File: config.mk
export PLATFORM = asap7
export DESIGN_NAME = sqdet_ctrl_flat
export DESIGN_NICKNAME = d
export VERILOG_FILES = /design/src/rtl/sqdet_pkg.sv /design/src/rtl/sqdet_ctrl_if.sv /design/src/rtl/word_serializer.sv /design/src/rtl/sqdet_ctrl.sv /design/src/flat_wrapper.sv
export SDC_FILE = /design/constraint.sdc
export NUM_CORES = 1
export LEC_CHECK = 0
export BUFFER_PORTS_ARGS = -buffer_cell BUFx4_ASAP7_75t_R
export CELL_PAD_IN_SITES_DETAIL_PLACEMENT = 1
export CELL_PAD_IN_SITES_GLOBAL_PLACEMENT = 1
export CORE_MARGIN = 1
export CORE_UTILIZATION = 41
export CORNER = BC
export DETAILED_ROUTE_END_ITERATION = 8
export PLACE_DENSITY_LB_ADDON = 0.2
export SLEW_MARGIN = 15
export SYNTH_ARGS = -nofsm -noshare
export SYNTH_HDL_FRONTEND = slang
export SYNTH_HIERARCHICAL = 1
export SYNTH_MINIMUM_KEEP_SIZE = 0
export SYNTH_SLANG_ARGS = --single-unit
File: constraint.sdc
# times in ps, capacitances in fF
create_clock -name clk -period 210 [get_ports clk]
set_clock_uncertainty 15 [all_clocks]
set_input_delay 52.5 -clock clk [delete_from_list [all_inputs] [get_ports clk]]
set_output_delay 52.5 -clock clk [all_outputs]
set_load 5 [all_outputs]
File: src/rtl/sqdet_pkg.sv
// Shared definitions for the serial sequence-detector controller.
package sqdet_pkg;

    // Controller FSM states
    typedef enum logic [1:0] {
        IDLE  = 2'd0,
        FLUSH = 2'd1,
        WAIT  = 2'd2,
        SHIFT = 2'd3
    } state_t;

    // Default widths
    localparam int unsigned DEF_WIDTH = 8;
    localparam int unsigned DEF_CNT_W = 8;

endpackage

File: src/rtl/sqdet_ctrl_if.sv
// Word handshake between a bus-side producer and the detector controller.
interface sqdet_ctrl_if
    import sqdet_pkg::*;
#(
    parameter int unsigned WIDTH = DEF_WIDTH
) ();

    logic             in_valid;
    logic             in_ready;
    logic [WIDTH-1:0] in_data;

    modport master (
        output in_valid,
        output in_data,
        input  in_ready
    );

    modport slave (
        input  in_valid,
        input  in_data,
        output in_ready
    );

endinterface

File: src/rtl/word_serializer.sv
// Parallel-load shift register with a bit index down-counter; MSB first.
module word_serializer
    import sqdet_pkg::*;
#(
    parameter int unsigned WIDTH = DEF_WIDTH
) (
    input  logic             clk,
    input  logic             rst,
    input  logic             load,
    input  logic             shift,
    input  logic             clr,
    input  logic [WIDTH-1:0] din,
    output logic             bit_out,
    output logic             last
);

    localparam int unsigned IDX_W = (WIDTH > 1) ? $clog2(WIDTH) : 1;

    logic [WIDTH-1:0] shreg;
    logic [IDX_W-1:0] bit_idx;

    // Clear beats load beats shift; once the last bit is out the register
    // has shifted to all-zero, so the serial output idles low.
    always_ff @(posedge clk or negedge rst) begin
        if (!rst) begin
            shreg   <= '0;
            bit_idx <= '0;
        end else if (clr) begin
            shreg   <= '0;
            bit_idx <= '0;
        end else if (load) begin
            shreg   <= din;
            bit_idx <= IDX_W'(WIDTH - 1);
        end else if (shift) begin
            shreg <= {shreg[WIDTH-2:0], 1'b0};
            if (bit_idx != '0) begin
                bit_idx <= bit_idx - IDX_W'(1);
            end
        end
    end

    assign bit_out = shreg[WIDTH-1];
    assign last    = (bit_idx == '0);

endmodule

File: src/rtl/sqdet_ctrl.sv
// Streams words MSB-first into a serial sequence detector, owns its reset,
// and counts its hits into a saturating counter with a sticky threshold irq.
module sqdet_ctrl
    import sqdet_pkg::*;
#(
    parameter int unsigned WIDTH = DEF_WIDTH,
    parameter int unsigned CNT_W = DEF_CNT_W
) (
    input  logic             clk,
    input  logic             rst,
    input  logic             start,
    input  logic             stop,
    input  logic             clear,
    input  logic [CNT_W-1:0] thr,
    sqdet_ctrl_if.slave      bus,
    output logic             det_din,
    output logic             det_rst,
    input  logic             det_hit,
    output logic             busy,
    output logic [CNT_W-1:0] match_cnt,
    output logic             irq
);

    state_t           state;
    logic [CNT_W-1:0] thr_q;
    logic [CNT_W-1:0] cnt_inc;
    logic             in_ready;
    logic             hs;
    logic             last;
    logic             start_acc;
    logic             hit_inc;

    // Handshake and control decode from registered state
    always_comb begin
        in_ready  = (state == WAIT) || ((state == SHIFT) && last);
        hs        = bus.in_valid && in_ready;
        start_acc = (state == IDLE) && start && !stop;
        hit_inc   = (state == SHIFT) && det_hit;
        cnt_inc   = (match_cnt == '1) ? match_cnt : match_cnt + CNT_W'(1);
        busy      = (state != IDLE);
    end

    assign bus.in_ready = in_ready;

    word_serializer #(
        .WIDTH(WIDTH)
    ) u_ser (
        .clk    (clk),
        .rst    (rst),
        .load   (hs && !stop),
        .shift  (state == SHIFT),
        .clr    (stop),
        .din    (bus.in_data),
        .bit_out(det_din),
        .last   (last)
    );

    // Controller FSM; det_rst is released only while bits are streaming
    always_ff @(posedge clk or negedge rst) begin
        if (!rst) begin
            state   <= IDLE;
            det_rst <= 1'b0;
            thr_q   <= '0;
        end else begin
            case (state)
                IDLE: begin
                    det_rst <= 1'b0;
                    if (start_acc) begin
                        state <= FLUSH;
                        thr_q <= thr;
                    end
                end
                FLUSH: begin
                    det_rst <= 1'b0;
                    state   <= WAIT;
                end
                WAIT: begin
                    if (hs) begin
                        state   <= SHIFT;
                        det_rst <= 1'b1;
                    end else begin
                        det_rst <= 1'b0;
                    end
                end
                SHIFT: begin
                    if (last) begin
                        if (hs) begin
                            det_rst <= 1'b1;
                        end else begin
                            state   <= WAIT;
                            det_rst <= 1'b0;
                        end
                    end
                end
                default: begin
                    state   <= IDLE;
                    det_rst <= 1'b0;
                end
            endcase
            if (stop) begin
                state   <= IDLE;
                det_rst <= 1'b0;
            end
        end
    end

    // Saturating hit counter and sticky threshold interrupt
    always_ff @(posedge clk or negedge rst) begin
        if (!rst) begin
            match_cnt <= '0;
            irq       <= 1'b0;
        end else if (clear || start_acc) begin
            match_cnt <= '0;
            irq       <= 1'b0;
        end else if (hit_inc) begin
            match_cnt <= cnt_inc;
            if ((thr_q != '0) && (cnt_inc >= thr_q)) begin
                irq <= 1'b1;
            end
        end
    end

endmodule

File: src/flat_wrapper.sv
// flat-port wrapper written by rule: the top's interface ports become plain ports
module sqdet_ctrl_flat import sqdet_pkg::*;
#(
    parameter int unsigned WIDTH = DEF_WIDTH,
    parameter int unsigned CNT_W = DEF_CNT_W
)
  (clk, rst, start, stop, clear, thr, det_din, det_rst, det_hit, busy, match_cnt, irq, bus_in_valid, bus_in_data, bus_in_ready);
  sqdet_ctrl_if #(.WIDTH(WIDTH)) bus_i ();
  input  logic clk;
  input  logic rst;
  input  logic start;
  input  logic stop;
  input  logic clear;
  input  logic [CNT_W-1:0] thr;
  output logic det_din;
  output logic det_rst;
  input  logic det_hit;
  output logic busy;
  output logic [CNT_W-1:0] match_cnt;
  output logic irq;
  input wire logic [$bits(bus_i.in_valid)-1:0] bus_in_valid;
  input wire logic [$bits(bus_i.in_data)-1:0] bus_in_data;
  output wire logic [$bits(bus_i.in_ready)-1:0] bus_in_ready;
  assign bus_i.in_valid = bus_in_valid;
  assign bus_i.in_data = bus_in_data;
  assign bus_in_ready = bus_i.in_ready;
  sqdet_ctrl #(.WIDTH(WIDTH), .CNT_W(CNT_W)) u_core (.clk(clk), .rst(rst), .start(start), .stop(stop), .clear(clear), .thr(thr), .bus(bus_i), .det_din(det_din), .det_rst(det_rst), .det_hit(det_hit), .busy(busy), .match_cnt(match_cnt), .irq(irq));
endmodule
# Word level (Yosys, flattened, before mapping)
# Cells that the tools add are included.
classes:
  bitwise_logic: 0
  n_shift: 0
  add_sub_neg: 2
  reduce_logical: 24
  n_mux: 23
  div_mod_pow: 0
  magnitude_cmp: 1
  n_mul: 0
  n_eq_ne: 8
op_table:
  columns: ["operator", "count"]
  rows:
  - ["2-to-1 mux 8 bit", 6]
  - ["2-to-1 mux 3 bit", 4]
  - ["2-to-1 mux 2 bit", 5]
  - ["inequality test 3 x 2 -> 1 bit, second input constant", 3]
  - ["nonzero test 3 bit", 3]
  - ["adder 8 x 1 -> 8 bit, second input constant", 1]
  - ["== test 8 bit, second input constant", 1]
  - ["greater-or-equal comparator 8 bit", 1]
  - ["case mux 2 bit (4 select lines)", 1]
  - ["nonzero test 8 bit", 1]
  - ["logical AND 1 bit", 7]
  - ["2-to-1 mux 1 bit", 6]
  - ["AND reduction 2 bit", 3]
  - ["nonzero test 2 bit", 3]
  - ["== test 2 bit, second input constant", 2]
  - ["AND reduction 4 bit", 1]
  - ["zero test 3 bit", 1]
  - ["inequality test 3 bit, second input constant", 1]
  - ["case mux 1 bit (3 select lines)", 1]
  - ["subtractor 3 x 1 -> 3 bit, second input constant", 1]
  - ["== test 2 x 1 -> 1 bit, second input constant", 1]
  - ["zero test 2 bit", 1]
  - ["logical OR 1 bit", 2]
  - ["OR reduction 2 bit", 1]
  - ["zero test 1 bit", 1]
word_totals:
  ram_bits: 0
  inputBits: 23
  latch_bits: 0
  n_memories: 0
  mem_bits_ro: 0
  output_inout_bits: 13
  word_cells: 65
  reg_bits: 31

# Logic depth before layout (Yosys ltp)
# Gate-level depths: netlist (run 1).
depth:
  ltp_word: 8
  mapped_depth: 8
  ltp_nobuf: 7

# Cells and area by module
# The synthesis (run 1) kept the hierarchy.
by_module_without_submodules:
  columns: ["mod", "instances", "cells_each", "area_per_inst_um2", "seq_area_each_um2"]
  rows:
  - ["sqdet_ctrl", 1, 156, 21.097, 7.582]
  - ["word_serializer", 1, 57, 9.010, 4.170]

# Worst setup path before layout (run 1)
# No wires, ideal clock.
synth_path:
  kind: "reg2reg"
  start: "register u_core.match_cnt[2]"
  end: "register u_core.irq"
  stages_incl_launch_ff: 9
  path_buffers: 2
  setup_slack_ps: -26.4
  synth_period_minus_slack_ps: 236.4
  t_arrival_ps: 206.5
  required_time_ps: 180.1
  setup_ps: 14.9
  path_cell_list: "DFFASRHQNx1 BUFx6f OR5x1 BUFx6f OR3x2 NAND3x2 AND2x2 AND5x1 AO221x2"
synth_between:
  elab_chain_cells: 6
  word_cells_on_any_way: 7
  classes_between: "add/sub: 1; order compare: 1; eq/ne: 1; mux: 1; reduce/logical: 3"
synth_rtl:
  columns: ["element", "line", "rtl"]
  rows:
  - ["start: declaration", "sqdet_ctrl.sv:20", "output logic [CNT_W-1:0] match_cnt,"]
  - ["start signal: assignment", "sqdet_ctrl.sv:116", "match_cnt <= cnt_inc;"]
  - ["adder 8 x 1 -> 8 bit / == test 8 bit (equally long branches)", "sqdet_ctrl.sv:39", "cnt_inc = (match_cnt == '1) ? match_cnt : match_cnt + CNT_W'(1);"]
  - ["2-to-1 mux 8 bit *", "sqdet_ctrl.sv:39", null]
  - ["greater-or-equal comparator 8 bit *", "sqdet_ctrl.sv:117", "if ((thr_q != '0) && (cnt_inc >= thr_q)) begin"]
  - ["logical AND 1 bit *", "sqdet_ctrl.sv:117", null]
  - ["nonzero test 2 bit (no line) *", null, null]
  - ["AND reduction 2 bit (no line) *", null, null]
  - ["end signal: assignment", "sqdet_ctrl.sv:111", "irq <= 1'b0;"]
  - ["end signal: assignment", "sqdet_ctrl.sv:114", "irq <= 1'b0;"]
  - ["end signal: assignment", "sqdet_ctrl.sv:118", "irq <= 1'b1;"]
  - ["end: declaration", "sqdet_ctrl.sv:21", "output logic irq"]
# Every way passes the cells marked *; elsewhere a longest branch is shown, timed or not.
# A chain may end at the register's enable or synchronous reset.

# Worst setup path after layout (run 1)
layout_path:
  start: "register u_core.match_cnt[1]"
  end: "register u_core.irq"
# The elaborated chain is that of the path after synthesis.

==> results of run 1 <==
power by group:
group | switching [mW] | total [mW] | leakage [nW] | internal, mW
clock | 0.0806 | 0.209 | 0.902 | 0.128
combinational | 0.0937 | 0.189 | 22.6 | 0.0957
sequential | 0.0150 | 0.185 | 3.24 | 0.170
synthesized netlist by cell type, types with 6 or more instances:
library cell  instances  area share (%)
OA21x2                6             2.0
OAI21x1               6             2.3
INVx1                20             2.9
NAND2x1              10             2.9
NOR2x1               23             6.7
OR3x1                 8             2.3
AOI21x1               9             3.5
AND3x1                8             2.3
BUFx6f                6             2.9
AO21x1               22             6.4
DFFASRHQNx1          31              39
OA211x2              10             3.9
worst max-delay path, stage by stage, from the launching register on:
cell	delay (ps)
DFFASRHQNx1	46
OR5x1	43
OR3x2	33
NAND3x2	16
AND2x2	17
AND5x1	28
AO221x2	17
through the flow:
stage	utilization [%]	instances	instance area (um2)
2_1_floorplan	-	242	31.6
3_3_place_gp	52.0	352	37.2
3_5_place_dp	52.0	352	37.2
4_1_cts	55.7	374	39.8
5_1_grt	57.5	383	41.1
6_report	57.5	383	41.1
worst paths after layout:
path,cells past startpoint,end
setup / recovery,6,u_core/irq$_DFFE_PN0P_
hold / removal,1,u_core/match_cnt[7]$_DFFE_PN0P_
setup reg to reg,6,u_core/irq$_DFFE_PN0P_
hold reg to reg,2,u_core/u_ser/shreg[0]$_DFFE_PN0P_
max in group asynchronous,1,u_core/thr_q[2]$_DFFE_PN0P_
min in group clk,2,u_core/u_ser/shreg[6]$_DFFE_PN0P_
cells by family (layout without fill, tap and decap cells):
family          Yosys count  in the layout  share of synthesized area [%]
other cells               2             31                          0.291
simple gates             73             73                           23.3
compound gates           67             67                           24.6
flops                    31             31                           39.0
xor+xnor                  4              4                           2.13
buf+inv                  36            115                           10.7
cell type report:
class / count / area, um2
Multi-Input combinational cell: 144 / 15.4
Tap cell: 62 / 1.81
Clock buffer: 8 / 1.06
Tie cell: 31 / 1.36
Inverter: 21 / 1.09
Fill cell: 526 / 30.3
Timing Repair Buffer: 86 / 8.57
Sequential cell: 31 / 11.8
routing by layer:
| layer | up-vias | wire, um | GRT usage (%) |
|---|---|---|---|
| M6 | 0 | 0 | 0 |
| M4 | 19 | 53 | 2.34 |
| M1 | 916 | - | - |
| M5 | 0 | 20 | 2.09 |
| M2 | 1292 | 256 | 17.3 |
| M3 | 117 | 309 | 14.2 |
| M7 | - | 0 | 0 |
cell usage in the layout, fill, tap and decap left out, types with 3 or more instances in the layout:
cell type	count
AND2x2	5
AND3x1	7
AO21x1	22
AO21x2	4
AOI21x1	9
BUFx12	3
BUFx2	5
BUFx3	46
BUFx4	28
BUFx6f	10
DFFASRHQNx1	31
INVx1	14
INVx2	4
NAND2x1	9
NOR2x1	20
NOR2x2	5
OA211x2	10
OA21x2	6
OAI21x1	6
OR2x2	3
OR3x1	8
OR4x1	3
TIEHIx1	31
XNOR2x2	3
state kept, by name, summed over array words and instances, names as in the netlist:
| signal | cells |
|---|---|
| u_core/match_cnt | 8 |
| u_core/thr_q | 8 |
| u_core/u_ser/shreg | 8 |
| u_core/u_ser/bit_idx | 3 |
| u_core/state | 2 |
| u_core/det_rst | 1 |
| u_core/irq | 1 |
timing repair:
| action | CTS | global route |
|---|---|---|
| setup endpoints to repair | 7 | 19 |
| hold buffers | 0 | 0 |
| setup buffers | 14 | 10 |
| gates cloned | 0 | 0 |
| pin swaps | 6 | 10 |
| gates resized for setup | 13 | 20 |
==> results.ini, run 1 <==
[yosys]
synth_area_um2 = 30.1
ys_seq_area_share_pct = 39.0
synth_area_per_cell_um2 = 0.141
async_flop_share_pct = 100
syn-instance-count = 213
ys.flop_type = DFFASRHQNx1
synth-seq-cells = 31
ys_types = 42
ys_warn_count = 34

[final_layout]
diodes = 0
drive_gt1_share_pct = 46.4
area_growth_syn_to_layout_pct = 36.5
nets = 343

[clocking]
cts_tree = done
htree_levels = 2
cts_sinks = 31
cts_buffer_depth = 2
cts-buffers-inserted = 5
cts_root_buf = BUFx2
clock_latency_ps = 38
path_clk_slew_ps = 24

[worst_setup_path]
r2r_slack_ps = -20
cp.required_ps = 220
cp-start-kind = flop
cp.arrival_ps = 239
r2r_start = u_core/match_cnt[1]$_DFFE_PN0P_
cp-end-kind = flop
crit_fanout = 4
path_class = flop to flop
cp-startpoint = u_core/match_cnt[1]$_DFFE_PN0P_

[floorplanning]
die_y_um = 10.6
rows = 31
fp.dieArea_um2 = 112
die_w_um = 10.6
pin_count = 36
start_util_pct = 42.2
core_um2 = 71.4

[routing]
wl_per_cell_um = 1.67
vias = 2344
drc = 0
viasPerCell = 6.12
ant_nets = 0
first_iter_violations = 97
wl_um = 641
firstDrtPassIters = 3

[timing]
hold_slack_ps = 7.60
hold_viol_final = 0
slew_viol_final = 0
finalSetupViolations = 7
period_share_pct = 109
fmax_mhz = 4350
tightest_slew_ps = 57.8
tns_ps = -47.8
setup_slack_ps = -19.7
final.min_clock_period_ps = 230
rsz0062_at_grt = yes
timing.slew.headroom_pct = 81.9

[placement]
dp_hpwl_um = 472
io_buffers = 35
pre_cts_ws_ps = -21.6
gp_congestion = 0.559

[global_route]
grt_pass1_vias = 2265
grt_first_pass_wirelength_mm = 1.05
grt_max_degree = 32
grt_overflow_total = 0
grt_usage_pct = 7.38

[power]
power.density_nw_per_um2 = 14200
ir_drop_mv = 3.95
total_power_mw = 0.583
cellLeakagePower_nw = 26.7

[outcome]
violations = negative setup slack
status = finished with violations

[job]
drv_cap = 0

[worst_hold_path]
min_path_type = input pin to async pin

(Power assumes the default switching activity.)
==> run 2, diff against run 1 <==
--- a/config.mk
+++ b/config.mk
@@ -6,10 +6,10 @@
 export NUM_CORES = 1
 export LEC_CHECK = 0
 export BUFFER_PORTS_ARGS = -buffer_cell BUFx4_ASAP7_75t_R
-export CELL_PAD_IN_SITES_DETAIL_PLACEMENT = 1
-export CELL_PAD_IN_SITES_GLOBAL_PLACEMENT = 1
+export CELL_PAD_IN_SITES_DETAIL_PLACEMENT = 0
+export CELL_PAD_IN_SITES_GLOBAL_PLACEMENT = 2
 export CORE_MARGIN = 1
-export CORE_UTILIZATION = 41
+export CORE_UTILIZATION = 34
 export CORNER = BC
 export DETAILED_ROUTE_END_ITERATION = 8
 export PLACE_DENSITY_LB_ADDON = 0.2
==> run 2 against run 1 <==
- the flow still finishes with violations (negative setup slack)
- sequential share of layout area up 0.93 points
- flip-flop and latch count did not move
- die area is 17% higher
- combinational power is essentially flat
- wire length shrank 7.8%
- global-route usage shrank 1.7 points
- clock power down 44%
- total power is 16% lower
- critical path type unchanged
- largest power group is now combinational logic
- highest routed layer unchanged
==> results.ini, run 2 (synthesized netlist as in run 1, its figures left out) <==
[worst_setup_path]
crit_fanout = 3
crit_family = simple AND/OR/NAND/NOR gates
crit_buf_inv = 1
cp-start-kind = flop
path_class = flop to flop
critPathSlowestCell = DFFASRHQNx1
r2r_cells = 7
slowest_delay_ps = 45
cp.arrival_ps = 239
path_cells = BUFx3 > OR4x2 > XNOR2x2 > OAI21x1 > AND2x2 > AND5x1 > AO221x2
cp-end-kind = flop
r2r_end = u_core/irq$_DFFE_PN0P_
r2r_start = u_core/match_cnt[2]$_DFFE_PN0P_
cp.required_ps = 218
r2r_slack_ps = -20

[timing]
final.min_clock_period_ps = 230
slew_viol_final = 0
tightest_slew_ps = 58.8
timing.slew.headroom_pct = 81.6
rsz0062_at_grt = yes
setup_slack_ps = -20.2
finalSetupViolations = 7
fmax_mhz = 4340
hold_slack_ps = 8.11
hold_viol_final = 0
period_share_pct = 110

[final_layout]
top_regs = u_core/match_cnt: 8 flops, u_core/thr_q: 8 flops, u_core/u_ser/shreg: 8 flops
drive_gt1_share_pct = 43.6
seqCellArea_um2 = 11.8
nFillCells = 493
final_common_cell = BUFx3
nets = 335
fin_cells = 380
diodes = 0
area_growth_syn_to_layout_pct = 32.2
multi_input_area_um2 = 15.4
postLayoutCellArea_um2 = 39.8
layout_common_cells = BUFx3, DFFASRHQNx1, TIEHIx1

[global_route]
grt_overflow_total = 0
grt_pass1_vias = 2207
grt_usage_pct = 5.67
grt_first_pass_wirelength_um = 978
grt_max_degree = 32

[routing]
drc = 0
wl_per_cell_um = 1.56
vias = 2245
wl_m3_um = 295
firstDrtPassIters = 3
wl_m4_um = 36
ant_nets = 0
first_iter_violations = 24
viasPerCell = 5.91
wl_um = 591
wl_m2_um = 235

[placement]
gp_congestion = 0.541
io_buffers = 35
placedCellCount = 360
dp_hpwl_um = 453
dpl_cell_area_um2 = 37.5

[power]
power.density_nw_per_um2 = 12300
total_power_mw = 0.489
ir_drop_mv = 2.86
power.internal_mw = 0.306
sw_frac_of_total_pct = 37.4
cellLeakagePower_nw = 24.4
switchingPower_mw = 0.183
p_seq_share_pct = 38.0
p_clk_share_pct = 23.8
pwr-share-comb_pct = 38.2

[clocking]
cts_hold_buf = 0
cts_root_buf = BUFx2
path_clk_slew_ps = 22
cts_buffer_depth = 2
cts_sinks = 31
cts-buffers-inserted = 5
cts_tree = done
htree_levels = 2
clock_latency_ps = 37

[floorplanning]
rows = 34
fp.dieArea_um2 = 130
die_y_um = 11.4
core_um2 = 85.8
start_util_pct = 35.1
pin_count = 36
die_w_um = 11.4

[worst_hold_path]
min_path_type = input pin to async pin

[job]
drv_cap = 0

[outcome]
status = finished with violations
violations = negative setup slack

==> run 2: changes by cell type in the layout (fill, tap and decap cells not counted), sizes merged <==
cell / previous run / this run
INV: 21 / 22
BUF: 94 / 84
==> run 2: layer usage <==
metal	global-route usage, %	up-vias	share of wire (%)
M4	1.89	25	6.1
M3	11.7	94	50
M5	1.93	0	3.9
M6	0	0	0
M2	12.1	1227	40
M1	-	899	-
M7	0	-	0
==> run 2: power by group through the flow <==
stage	Sequential (mW)	Combinational (mW)	Clock (mW)
finish	0.186	0.187	0.117
global route	0.187	0.195	0.126
CTS	0.186	0.185	0.121
detailed placement	0.191	0.178	0
global placement	0.191	0.179	0
floorplan	0.195	0.132	0
==> run 2: through the flow <==
step                      setup slack, ps  setup TNS [ps]  util [%]
final                               -20.2           -41.1      46.4
after global placement              -20.0           -20.0      43.7
after global routing                -26.3           -80.5      46.4
after detailed placement            -21.6           -21.6      43.7
after floorplan                     -25.3           -25.3         -
after CTS                           -19.1           -43.5      45.3
==> run 2: cell type report <==
type,instances,share of cell area [%]
multi-input cells,144,38.6
flip-flops and latches,31,29.5
repair buffers,78,19.4
well taps,68,4.98
tie cells,31,3.41
inverters,21,2.75
clock buffers,6,1.10
clock inverters,1,0.183
==> run 2: worst max path at each step <==
stage / slack (ps) / end / depth (start not counted) / from
after floorplan: -25 / u_core/irq$_DFFE_PN0P_ / 8 / u_core/match_cnt[2]$_DFFE_PN0P_
after global placement: -20 / u_core/irq$_DFFE_PN0P_ / 7 / u_core/match_cnt[4]$_DFFE_PN0P_
after detailed placement: -22 / u_core/irq$_DFFE_PN0P_ / 7 / u_core/match_cnt[4]$_DFFE_PN0P_
after CTS: -19 / u_core/irq$_DFFE_PN0P_ / 7 / u_core/match_cnt[0]$_DFFE_PN0P_
after global routing: -26 / u_core/irq$_DFFE_PN0P_ / 7 / u_core/match_cnt[0]$_DFFE_PN0P_
final: -20 / u_core/irq$_DFFE_PN0P_ / 7 / u_core/match_cnt[2]$_DFFE_PN0P_
==> run 2: timing repair <==
| action | 4_1_cts | 5_1_grt |
|---|---|---|
| gates resized for setup | 12 | 17 |
| cloned | 0 | 0 |
| setup buffers | 7 | 6 |
| pin swaps | 8 | 3 |
| endpoints found under the setup margin | 8 | 14 |
==> run 3, diff against run 2 <==
--- a/config.mk
+++ b/config.mk
@@ -9,8 +9,9 @@
 export CELL_PAD_IN_SITES_DETAIL_PLACEMENT = 0
 export CELL_PAD_IN_SITES_GLOBAL_PLACEMENT = 2
 export CORE_MARGIN = 1
-export CORE_UTILIZATION = 34
+export CORE_UTILIZATION = 35
 export CORNER = BC
+export CTS_BUF_LIST = BUFx2_ASAP7_75t_R
 export DETAILED_ROUTE_END_ITERATION = 8
 export PLACE_DENSITY_LB_ADDON = 0.2
 export SLEW_MARGIN = 15
==> run 3 against run 2 <==
- the flow still finishes with violations (negative setup slack)
- sequential power about the same
- maximum frequency about the same
- wire length increased by 2.2%
- first-iteration DRC count increased by 33%
- register-to-register slack about the same
- flip-flop and latch count unchanged
- worst setup slack got worse by 0.065 ps
- non-clock buffer count increased by 1
- critical path depth unchanged
- die area decreased by 2.4%
- sequential share of layout area decreased by 0.13 points
- critical path type unchanged
- largest cell class unchanged
==> results.ini, run 3 (synthesized netlist as in run 1, its figures left out) <==
[worst_setup_path]
r2r_start = u_core/match_cnt[2]$_DFFE_PN0P_
r2r_cells = 7
cp.arrival_ps = 241
cp.required_ps = 221
r2r_end = u_core/irq$_DFFE_PN0P_
r2r_slack_ps = -20
slowest_delay_ps = 45
cp-end-kind = flop
critPathSlowestCell = DFFASRHQNx1
path_class = flop to flop
cp-start-kind = flop
path_cells = BUFx3 > OR4x2 > XNOR2x2 > OAI21x1 > AND2x2 > AND5x1 > AO221x2
crit_fanout = 5

[timing]
slew_viol_final = 0
rsz0062_at_grt = yes
setup_slack_ps = -20.3
hold_slack_ps = 7.99
hold_viol_final = 0
tightest_slew_ps = 60.7
period_share_pct = 110
finalSetupViolations = 3
final.min_clock_period_ps = 230
timing.slew.headroom_pct = 81.0
fmax_mhz = 4340

[global_route]
grt_overflow_total = 0
m3_usage_pct = 11.2
use_m4_pct = 2.00
grt_pass1_vias = 2146
busiest_layer = M2
use_m2_pct = 15.5
grt_usage_pct = 6.22
grt_max_degree = 32
grt_first_pass_wirelength_um = 990

[outcome]
violations = negative setup slack
status = finished with violations

[routing]
viasPerCell = 5.80
firstDrtPassIters = 3
drc = 0
ant_nets = 0
vias = 2214
wl_per_cell_um = 1.58
wl_um = 604
first_iter_violations = 32

[final_layout]
top_regs = u_core/match_cnt: 8 flops, u_core/thr_q: 8 flops, u_core/u_ser/shreg: 8 flops
diodes = 0
final_common_cell = BUFx3
fin_cells = 382
nets = 336
drive_gt1_share_pct = 44.6
layout_common_cells = BUFx3, DFFASRHQNx1, TIEHIx1
postLayoutCellArea_um2 = 40.0
area_growth_syn_to_layout_pct = 32.7

[clocking]
cts_tree = done
cts_buffer_depth = 2
cts_root_buf = BUFx2
clock_latency_ps = 37
cts-buffers-inserted = 5
htree_levels = 2
cts_sinks = 31
path_clk_slew_ps = 22

[power]
total_power_mw = 0.488
power.density_nw_per_um2 = 12200
cellLeakagePower_nw = 24.6
ir_drop_mv = 2.96

[floorplanning]
die_w_um = 11.3
pin_count = 36
die_y_um = 11.3
start_util_pct = 35.5
fp.dieArea_um2 = 127
core_um2 = 84.8
rows = 34

[placement]
gp_congestion = 0.545
placedCellCount = 360
io_buffers = 35
dpl_cell_area_um2 = 37.5
dp_hpwl_um = 451

[job]
drv_cap = 0

[worst_hold_path]
min_path_type = input pin to async pin

## run 3: changes by cell type in the layout (fill, tap and decap cells not counted), moves of 3 or more
cell,change
BUFx4,-3
BUFx4f,+4
INVx3,-3
INVx2,+4
## run 3: how the worst max path moves through the flow
| stage | start | end | slack, ps | cells after the start |
|---|---|---|---|---|
| after CTS | u_core/match_cnt[0]$_DFFE_PN0P_ | u_core/irq$_DFFE_PN0P_ | -21 | 6 |
| final | u_core/match_cnt[2]$_DFFE_PN0P_ | u_core/irq$_DFFE_PN0P_ | -20 | 7 |
| after floorplan | u_core/match_cnt[2]$_DFFE_PN0P_ | u_core/irq$_DFFE_PN0P_ | -25 | 8 |
| after detailed placement | u_core/match_cnt[4]$_DFFE_PN0P_ | u_core/irq$_DFFE_PN0P_ | -20 | 7 |
| after global placement | u_core/match_cnt[4]$_DFFE_PN0P_ | u_core/irq$_DFFE_PN0P_ | -19 | 7 |
| after global routing | u_core/match_cnt[3]$_DFFE_PN0P_ | u_core/irq$_DFFE_PN0P_ | -23 | 6 |
## run 3: per-layer routing
| layer | routed length (um) | up-vias |
|---|---|---|
| M4 | 34 | 20 |
| M2 | 289 | 1213 |
| M3 | 260 | 79 |
| M6 | 0 | 0 |
| M5 | 20 | 0 |
| M1 | - | 902 |
| M7 | 0 | - |
## run 3: area by class of cell
cell class,count,area (um2)
multi-input cells,144,15.4
well taps,68,1.98
flip-flops and latches,31,11.8
clock buffers,6,0.437
clock inverters,2,0.117
fillers,491,44.8
inverters,21,1.05
tie cells,31,1.36
repair buffers,79,7.83
## run 3: power breakdown
part           switching (mW)  total (mW)  internal [mW]  leakage (nW)
Combinational          0.0910       0.186         0.0953          21.1
Sequential             0.0148       0.184          0.170          3.24
Clock                  0.0761       0.117         0.0412         0.326
Total                   0.182       0.488          0.306          24.6
## run 3: what timing repair did
action | CTS | global route
resized for setup | 15 | 15
cloned | 0 | 0
hold buffers | 0 | 0
pin swaps | 10 | 5
setup buffers | 9 | 5
endpoints found under the setup margin | 7 | 22
## run 3: metrics by stage
step                      utilization [%]  TNS, ps  worst slack [ps]
after CTS                            46.3    -35.5             -21.0
after floorplan                         -    -25.3             -25.3
after detailed placement             44.3    -85.2             -20.5
final                                47.1    -25.9             -20.3
after global routing                 47.1    -62.9             -23.4
after global placement               44.3    -76.0             -19.1
## run 3: worst max-delay path: cells and delay by family (launching register included)
family                    cells  cell delay, ps
AOI/OAI and AO/OA             2              32
xor gates and xnor gates      1              24
buffers and inverters         1              20
DFF                           1              45
and+or+nand+nor               3              82
